===== config.mk =====
export PLATFORM = ihp-sg13g2
export DESIGN_NAME = host_monitor
export DESIGN_NICKNAME = d
export VERILOG_FILES = /design/src/rtl/host_monitor.sv
export SDC_FILE = /design/constraint.sdc
export NUM_CORES = 1
export LEC_CHECK = 0
export BUFFER_PORTS_ARGS = -buffer_cell sg13g2_buf_2
export CORE_ASPECT_RATIO = 0.9
export CORE_MARGIN = 30
export CORE_UTILIZATION = 45
export DETAILED_ROUTE_END_ITERATION = 6
export PLACE_DENSITY = 0.74
export SLEW_MARGIN = 20
export SYNTH_ARGS = -nofsm -noshare
export SYNTH_HDL_FRONTEND = slang
export SYNTH_SLANG_ARGS = --single-unit

===== constraint.sdc =====
create_clock -name clk -period 2.1 [get_ports clk]
set_input_delay 0.105 -clock clk [delete_from_list [all_inputs] [get_ports clk]]
set_output_delay 0.105 -clock clk [all_outputs]
set_load 0.02 [all_outputs]

===== src/rtl/host_monitor.sv =====
// host_monitor: observation-only snooper on the core's data-memory write port.
// Turns putchar writes into a buffered character stream and latches a
// pass/fail/exit/timeout verdict from signature, tohost and watchdog events.
module host_monitor #(
    parameter logic [31:0]        PUTCHAR_ADDR   = 32'h1000_0000,
    parameter logic [31:0]        SIGNATURE_ADDR = 32'h1000_1000,
    parameter logic [31:0]        TOHOST_ADDR    = 32'h0000_1000,
    parameter logic [7:0]         PASS_CODE      = 8'h03,
    parameter int                 FIFO_AW        = 4,
    parameter int                 CYCLE_W        = 32,
    parameter logic [CYCLE_W-1:0] TIMEOUT_CYCLES = CYCLE_W'(5000000)
) (
    input  logic               clk,
    input  logic               rst,
    input  logic               bus_valid,
    input  logic               bus_write,
    input  logic [3:0]         bus_wmask,
    input  logic [31:0]        bus_addr,
    input  logic [31:0]        bus_wdata,
    input  logic               restart,
    output logic               char_valid,
    output logic [7:0]         char_data,
    input  logic               char_ready,
    output logic [15:0]        char_dropped,
    output logic               done,
    output logic [2:0]         result,
    output logic [7:0]         exit_code,
    output logic [CYCLE_W-1:0] cycles
);

    typedef enum logic [2:0] {
        S_RUN     = 3'd0,
        S_PASS    = 3'd1,
        S_FAIL    = 3'd2,
        S_EXIT    = 3'd3,
        S_TIMEOUT = 3'd4
    } state_t;

    localparam int DEPTH = 1 << FIFO_AW;

    state_t             state_reg;
    logic               done_reg;
    logic [7:0]         exit_code_reg;
    logic [CYCLE_W-1:0] cycles_reg;
    logic [15:0]        dropped_reg;

    logic [FIFO_AW:0]   wr_ptr_reg;
    logic [FIFO_AW:0]   rd_ptr_reg;
    logic [7:0]         mem [DEPTH];

    // Only byte lane 0 carries meaning for every register we snoop.
    logic unused_bits;
    assign unused_bits = ^{bus_wmask[3:1], bus_wdata[31:8]};

    logic qw;
    logic sig_hit;
    logic tohost_hit;
    logic putchar_hit;
    assign qw          = bus_valid & bus_write & bus_wmask[0];
    assign sig_hit     = qw && (bus_addr == SIGNATURE_ADDR);
    // Overlapping address parameters resolve SIGNATURE > TOHOST > PUTCHAR.
    assign tohost_hit  = qw && (bus_addr == TOHOST_ADDR) && !sig_hit;
    assign putchar_hit = qw && (bus_addr == PUTCHAR_ADDR) && !sig_hit &&
                         (bus_addr != TOHOST_ADDR) && (state_reg == S_RUN);

    logic [CYCLE_W-1:0] cycles_inc;
    logic               timeout_hit;
    assign cycles_inc  = (cycles_reg == {CYCLE_W{1'b1}}) ? cycles_reg
                                                          : cycles_reg + CYCLE_W'(1);
    assign timeout_hit = (TIMEOUT_CYCLES != '0) && (cycles_inc == TIMEOUT_CYCLES);

    logic fifo_empty;
    logic fifo_full;
    logic pop;
    logic push_ok;
    logic drop;
    assign fifo_empty = (wr_ptr_reg == rd_ptr_reg);
    assign fifo_full  = (wr_ptr_reg[FIFO_AW] != rd_ptr_reg[FIFO_AW]) &&
                        (wr_ptr_reg[FIFO_AW-1:0] == rd_ptr_reg[FIFO_AW-1:0]);
    assign pop        = !fifo_empty && char_ready;
    // A pop in the same cycle frees the slot, so a full FIFO still accepts.
    assign push_ok    = putchar_hit && !restart && (!fifo_full || pop);
    assign drop       = putchar_hit && !restart && fifo_full && !pop;

    assign char_valid   = !fifo_empty;
    // Show-ahead head needs an asynchronous read, so this maps to LUT RAM.
    assign char_data    = fifo_empty ? 8'h00 : mem[rd_ptr_reg[FIFO_AW-1:0]];
    assign char_dropped = dropped_reg;
    assign done         = done_reg;
    assign result       = state_reg;
    assign exit_code    = exit_code_reg;
    assign cycles       = cycles_reg;

    // Verdict FSM with cycle counter; everything except RUN is terminal.
    always_ff @(posedge clk or posedge rst) begin
        if (rst) begin
            state_reg     <= S_RUN;
            done_reg      <= 1'b0;
            exit_code_reg <= 8'h00;
            cycles_reg    <= '0;
        end else if (restart) begin
            state_reg     <= S_RUN;
            done_reg      <= 1'b0;
            exit_code_reg <= 8'h00;
            cycles_reg    <= '0;
        end else if (state_reg == S_RUN) begin
            cycles_reg <= cycles_inc;
            if (sig_hit) begin
                state_reg     <= (bus_wdata[7:0] == PASS_CODE) ? S_PASS : S_FAIL;
                done_reg      <= 1'b1;
                exit_code_reg <= bus_wdata[7:0];
            end else if (tohost_hit) begin
                state_reg     <= S_EXIT;
                done_reg      <= 1'b1;
                exit_code_reg <= bus_wdata[7:0];
            end else if (timeout_hit) begin
                state_reg     <= S_TIMEOUT;
                done_reg      <= 1'b1;
                exit_code_reg <= 8'h00;
            end
        end
    end

    // Character storage; contents need no reset since the pointers gate them.
    always_ff @(posedge clk) begin
        if (push_ok) begin
            mem[wr_ptr_reg[FIFO_AW-1:0]] <= bus_wdata[7:0];
        end
    end

    // FIFO pointers and saturating drop counter.
    always_ff @(posedge clk or posedge rst) begin
        if (rst) begin
            wr_ptr_reg  <= '0;
            rd_ptr_reg  <= '0;
            dropped_reg <= 16'h0000;
        end else if (restart) begin
            wr_ptr_reg  <= '0;
            rd_ptr_reg  <= '0;
            dropped_reg <= 16'h0000;
        end else begin
            if (push_ok) begin
                wr_ptr_reg <= wr_ptr_reg + 1'b1;
            end
            if (pop) begin
                rd_ptr_reg <= rd_ptr_reg + 1'b1;
            end
            if (drop && (dropped_reg != 16'hFFFF)) begin
                dropped_reg <= dropped_reg + 16'h0001;
            end
        end
    end

endmodule


# ---- Yosys cells after proc, flatten, opt, wreduce, memory -nomap -nowiden
# Memories as Yosys holds them, arrays and structs flattened.
# Cells that the tools add are included.
# Widths: inputs -> output; s select.
dict set report op_classes {
  add_sub_neg 4
  n_eq_ne 11
  n_mux 28
  bitwise_logic 2
  reduce_logical 27
}
# cell count
set ops {}
lappend ops {{$mux 32} 3}
lappend ops {{$eq 32x29->1 const B} 2}
lappend ops {{$mux 8} 6}
lappend ops {{$add 32x1->32 const B} 1}
lappend ops {{$eq 32x13->1 const B} 1}
lappend ops {{$eq 32x23->1 const B} 1}
lappend ops {{$eq 32x32->1 const B} 1}
lappend ops {{$mux 16} 2}
lappend ops {{$ne 32x13->1 const B} 1}
lappend ops {{$mux 5} 4}
lappend ops {{$add 16x1->16 const B} 1}
lappend ops {{$ne 16x16->1 const B} 1}
lappend ops {{$mux 3} 5}
lappend ops {{$logic_and 1x1->1} 14}
lappend ops {{$add 5x1->5 const B} 2}
lappend ops {{$eq 8x2->1 const B} 1}
lappend ops {{$reduce_bool 2->1} 4}
lappend ops {{$mux 1} 7}
lappend ops {{$eq 5x5->1} 1}
lappend ops {{$logic_not 1->1} 5}
lappend ops {{$eq 4x4->1} 1}
lappend ops {{$reduce_bool 4->1} 1}
lappend ops {{$logic_not 3->1} 1}
lappend ops {{$and 1x1->1} 2}
lappend ops {{4 further kinds} 4}
dict set report totals {
  regBits 70
  mem_bits_rw 128
  in_bits 74
  out_inout_bits 69
  word_cells 80
  mem_count 1
}
# name depth width rd rd_ports_with_merged_regs write_ports line
set mem_list {}
lappend mem_list {mem 16 8 1 0 1 49} ;# logic [7:0] mem [DEPTH];

# ---- Logic depth before layout (Yosys ltp)
dict set report depth {
  depth_word 13
  ltp_mapped 10
  depth_no_buf 6
}

# ---- Worst setup path before layout
# OpenSTA, ideal clock, no wires.
dict set report synth_path {
  kind {flip-flop to flip-flop}
  startpoint {reg cycles_reg[7] (netlist: cycles[7])}
  endpoint {reg cycles_reg[30] (netlist: cycles[30])}
  setup_time_ns 0.138
  arrival_ns 1.471
  t_required_ns 1.962
  slack_ns 0.491
  stages_incl_launch_ff 10
  n_path_buf 3
  synth_period_minus_slack_ns 1.609
  path_cell_list {dfrbpq_1 -> buf_8 -> nand3_1 -> or4_1 -> buf_4 -> nor4_2 -> nor2b_2 -> buf_8 -> nand3_1 -> a221oi_1}
}
dict set report synth_via {
  elab_chain_len 4
  word_cells_on_any_way 5
  cone_classes {add/sub (1); eq/ne (1); mux (3)}
}
# item line
set synth_rtl {}
lappend synth_rtl {{from (decl)} 44} ;# logic [CYCLE_W-1:0] cycles_reg;
lappend synth_rtl {{from (signal assigned)} 107} ;# cycles_reg <= cycles_inc;
lappend synth_rtl {{$add 32x1->32 / $eq 32x32->1 (equally long branches)} {69, 68}}
lappend synth_rtl {{$mux 32 (*)} 68} ;# assign cycles_inc = (cycles_reg == {CYCLE_W{1'b1}}) ? cycles_reg
lappend synth_rtl {{$mux 32 (*)} 106} ;# end else if (state_reg == S_RUN) begin
lappend synth_rtl {{$mux 32 (*)} 101} ;# end else if (restart) begin
# Mark *: on every way between the ends. The rest lies on a longest branch, timed or not. The select of a mux whose other input is x is not followed.
# A chain may end at the register's enable or synchronous reset.

# ---- Worst setup path in the final report
dict set report layout_path {
  startpoint {reg state_reg[1] (netlist: result[1])}
  endpoint {reg dropped_reg[3] (netlist: char_dropped[3])}
}
dict set report layout_via {
  elab_chain_len 7
}
# item line
set layout_rtl {}
lappend layout_rtl {{from (decl)} 41} ;# state_t state_reg;
lappend layout_rtl {{from (signal assigned)} 109} ;# state_reg <= (bus_wdata[7:0] == PASS_CODE) ? S_PASS : S_FAIL;
lappend layout_rtl {{$logic_not 3->1} 64} ;# (bus_addr != TOHOST_ADDR) && (state_reg == S_RUN);
lappend layout_rtl {{$logic_and 1x1->1} 64}
lappend layout_rtl {{$logic_and 1x1->1 (3 in a row)} 83} ;# assign drop = putchar_hit && !restart && fifo_full && !pop;
lappend layout_rtl {{$logic_and 1x1->1} 148} ;# if (drop && (dropped_reg != 16'hFFFF)) begin
lappend layout_rtl {{$reduce_bool 2->1 (no line)} -}
lappend layout_rtl {{to (signal assigned)} 149} ;# dropped_reg <= dropped_reg + 16'h0001;
lappend layout_rtl {{to (decl)} 45} ;# logic [15:0] dropped_reg;
# No other way between the ends.

==> impl_metrics.json <==
{
  "drv_cap": 0,
  "num_rows": 50,
  "clock-sinks": 198,
  "fin_skew_ns": 0.008290,
  "ys_ff_latch": 198,
  "area_delta_synth_final_pct": 20.05,
  "hpwl_um": 27600,
  "timing.rr.end": "char_dropped[3]",
  "wl_metal2_um": 18640,
  "p_switching_uw": 1271,
  "status": "complete, but fails checks",
  "cts_setup_buffers": 0,
  "cts_root_buf": "buf_8",
  "core_area_um2": 40190,
  "synth_top_area_share_pct": 52.83,
  "final_layout_size_suffix_gt1_share_pct": 16.15,
  "grt_pass1_vias": 7521,
  "wl_metal4_um": 756,
  "clkTransAtPathRegs_ns": 0.03,
  "io_pins": 143,
  "clockPowerShare_pct": 39.4,
  "grt.busiest_layer": "Metal2",
  "path_class": "reg -> reg",
  "drc": 0,
  "drt_first_iter_violations": 281,
  "worstMarginPinSlew_ns": 0.4390,
  "p_seq_share_pct": 58.8,
  "die_height_um": 251.6,
  "ff2ff_setup_slack_ns": 0.21,
  "die_area_um2": 68680,
  "drv_fanout": 1,
  "violations": "fanout limit",
  "swShare_pct": 14.60,
  "relSlewSlack_pct": 82.49,
  "use_metal2_pct": 16.59,
  "first_pass_iters": 4,
  "synthCells": 863,
  "crit_family": "simple AND/OR/NAND/NOR gates",
  "seq_area_frac_synth_pct": 52.83,
  "synth_area_leaders": "dfrbpq_1 (53%), mux2_1 (14%), mux4_1 (8.3%), buf_1 (2.2%), nor3_1 (1.8%)",
  "n_tap_cell": 0,
  "whs_endpoint": "mem[15][7]",
  "grt_use_metal4_pct": 0,
  "ant_nets": 0,
  "preCtsSetupSlack_ns": 0.2127,
  "syn_area_um2": 18360,
  "crit_path_max_incr_delay_ns": 0.35,
  "hold_class": "in -> reg",
  "critPathMaxFanout": 8,
  "gp_congestion": 0.5580,
  "timing_hold_violations_final": 0,
  "totalWireLength_um": 36510,
  "largest_reg_flops": 128,
  "use_metal3_pct": 11.72,
  "cp_data_arrival_time_ns": 2.14,
  "cts_made_buffers": 49,
  "grt_max_degree": 17,
  "synth.largest_area_cell": "dfrbpq_1",
  "avgSynthCellArea_um2": 21.28,
  "path_buf_inv": 2,
  "fin_crit_sh_pct": 90.05,
  "initial_core_util_pct": 45.69,
  "tns_ns": 0,
  "ys_top_cells_by_count": "dfrbpq_1 (198), mux2_1 (137), buf_1 (55)",
  "gr-total-overflow": 0,
  "setup_viol_count_final": 0,
  "port_buffers": 115,
  "path_depth": 8,
  "p_leak_uw": 1.270,
  "worstReg2RegStart": "result[1]",
  "cp-end-kind": "flip-flop",
  "cp_common_cell": "buf_1",
  "layout.nets": 1259,
  "diodes": 0,
  "hp-start": "bus_wdata[7]",
  "grt_usage_pct": 6.955,
  "cp_slowest_cell": "nand4_1",
  "antenna_found_initial": 0,
  "internal-power_uw": 7428,
  "cts_tree": "built",
  "die_w_um": 272.9,
  "insertion_delay_ns": 0.37,
  "drv_slew": 0,
  "crit_chain": "or3_1 -> nor4_1 -> and3_1 -> nand4_1 -> buf_1 -> buf_1 -> o21ai_1 -> a21oi_1",
  "fmax_mhz": 528.8,
  "startpoint_type": "flip-flop",
  "clock_path_buffers": 3,
  "crit_required_ns": 2.35,
  "ys_warn_count": 1,
  "grt_setup_unrepaired": "false",
  "ys.flop_type": "dfrbpq_1",
  "vias_per_cell": 6.165,
  "hold_depth": 3,
  "yosys.cell_count.top_type": "dfrbpq_1",
  "wl_metal3_um": 17110,
  "grt_pass1_wl_um": 54680,
  "cts_max_level": 5,
  "avgRoutedWirePerCell_um": 30.70,
  "vias": 7330,
  "ys_types": 33,
  "fin_crit_ns": 1.891,
  "power_frac_comb_pct": 1.8,
  "p_per_area_nw_per_um2": 394.7,
  "peakVddDrop_mv": 4.036,
  "timing.final.ws_setup_ns": 0.2090,
  "r2r_cells": 8
}
-- area by class of cell --
type	count	area (um2)
clock buffers	49	1504
clock inverters	6	32.66
multi-input cells	550	7717
fillers	2093	18150
inverters	26	141.5
flip-flops and latches	198	9702
tie cells	128	929.0
repair buffers	232	2018
-- cells in the final DEF, fill, tap and decap left out, drive strengths merged, types with 7 or more instances in the layout --
cell type | synthesis | routed
buf | 88 | 275
dfrbpq | 198 | 198
mux2 | 137 | 137
tiehi | 1 | 128
nor2 | 44 | 44
mux4 | 40 | 40
nand2 | 39 | 39
nor3 | 38 | 38
inv | 26 | 32
o21ai | 32 | 32
a21oi | 30 | 30
nor2b | 27 | 27
nand4 | 24 | 24
nor4 | 23 | 23
and2 | 19 | 19
nand3 | 16 | 16
and4 | 13 | 13
or3 | 13 | 13
a22oi | 9 | 9
xor2 | 8 | 8
nand2b | 7 | 7
-- cell families after synthesis --
family                 synth area share [%]
flip-flops                            52.83
AO/OA/AOI/OAI                         4.139
AND/OR/NAND/NOR                       14.94
buffers and inverters                 5.109
other                               0.03953
XOR/XNOR                              1.107
multiplexers                          21.84
-- metal layers --
metal / up-vias / part of all wire (%)
Metal1: 3836 / -
Metal2: 3353 / 51
Metal3: 141 / 47
Metal4: 0 / 2.1
Metal5: - / 0
-- power by group through the flow --
stage          clock network (uW)  logic, uW  registers, uW
2_1_floorplan                   0       82.9           5160
3_3_place_gp                    0        147           5160
3_5_place_dp                    0        149           5160
4_1_cts                      3450        157           5110
5_1_grt                      3600        180           5110
6_report                     3430        161           5110
-- worst reg2reg max path, stage by stage (launching register included) --
cell and delay, ns:
dfrbpq_1 0.21, or3_1 0.18, nor4_1 0.33, and3_1 0.22, nand4_1 0.35, buf_1 0.22
buf_1 0.11, o21ai_1 0.09, a21oi_1 0.07
-- how the worst max path moves through the flow --
stage / from / to
floorplan: cycles[7] / cycles[30]
global placement: bus_addr[16] / mem[3][1]
detailed placement: result[0] / char_dropped[3]
CTS: rd_ptr_reg[0] / char_data[0]
global route: result[0] / char_dropped[3]
finish: result[1] / char_dropped[3]
-- stage by stage --
step / instance area (um2) / cells / hold slack [ns] / util, % / total power, uW
6_report: 22040 / 1189 / 0.03003 / 54.85 / 8700
5_1_grt: 22040 / 1189 / 0.03899 / 54.85 / 8891
4_1_cts: 22040 / 1189 / 0.02524 / 54.84 / 8722
3_5_place_dp: 20400 / 1128 / 0.2936 / 50.77 / 5307
3_3_place_gp: 20400 / 1128 / 0.2824 / 50.77 / 5305
2_1_floorplan: 19280 / 990 / 0.2625 / - / 5245
-- repair_timing --
action,in CTS,in global routing
pin swaps,0,0
endpoints found under the setup margin,2,1
resized for setup,1,1
hold endpoints to repair,18,0
hold buffers,6,0
No activity file was read; power rests on OpenSTA's default activity.
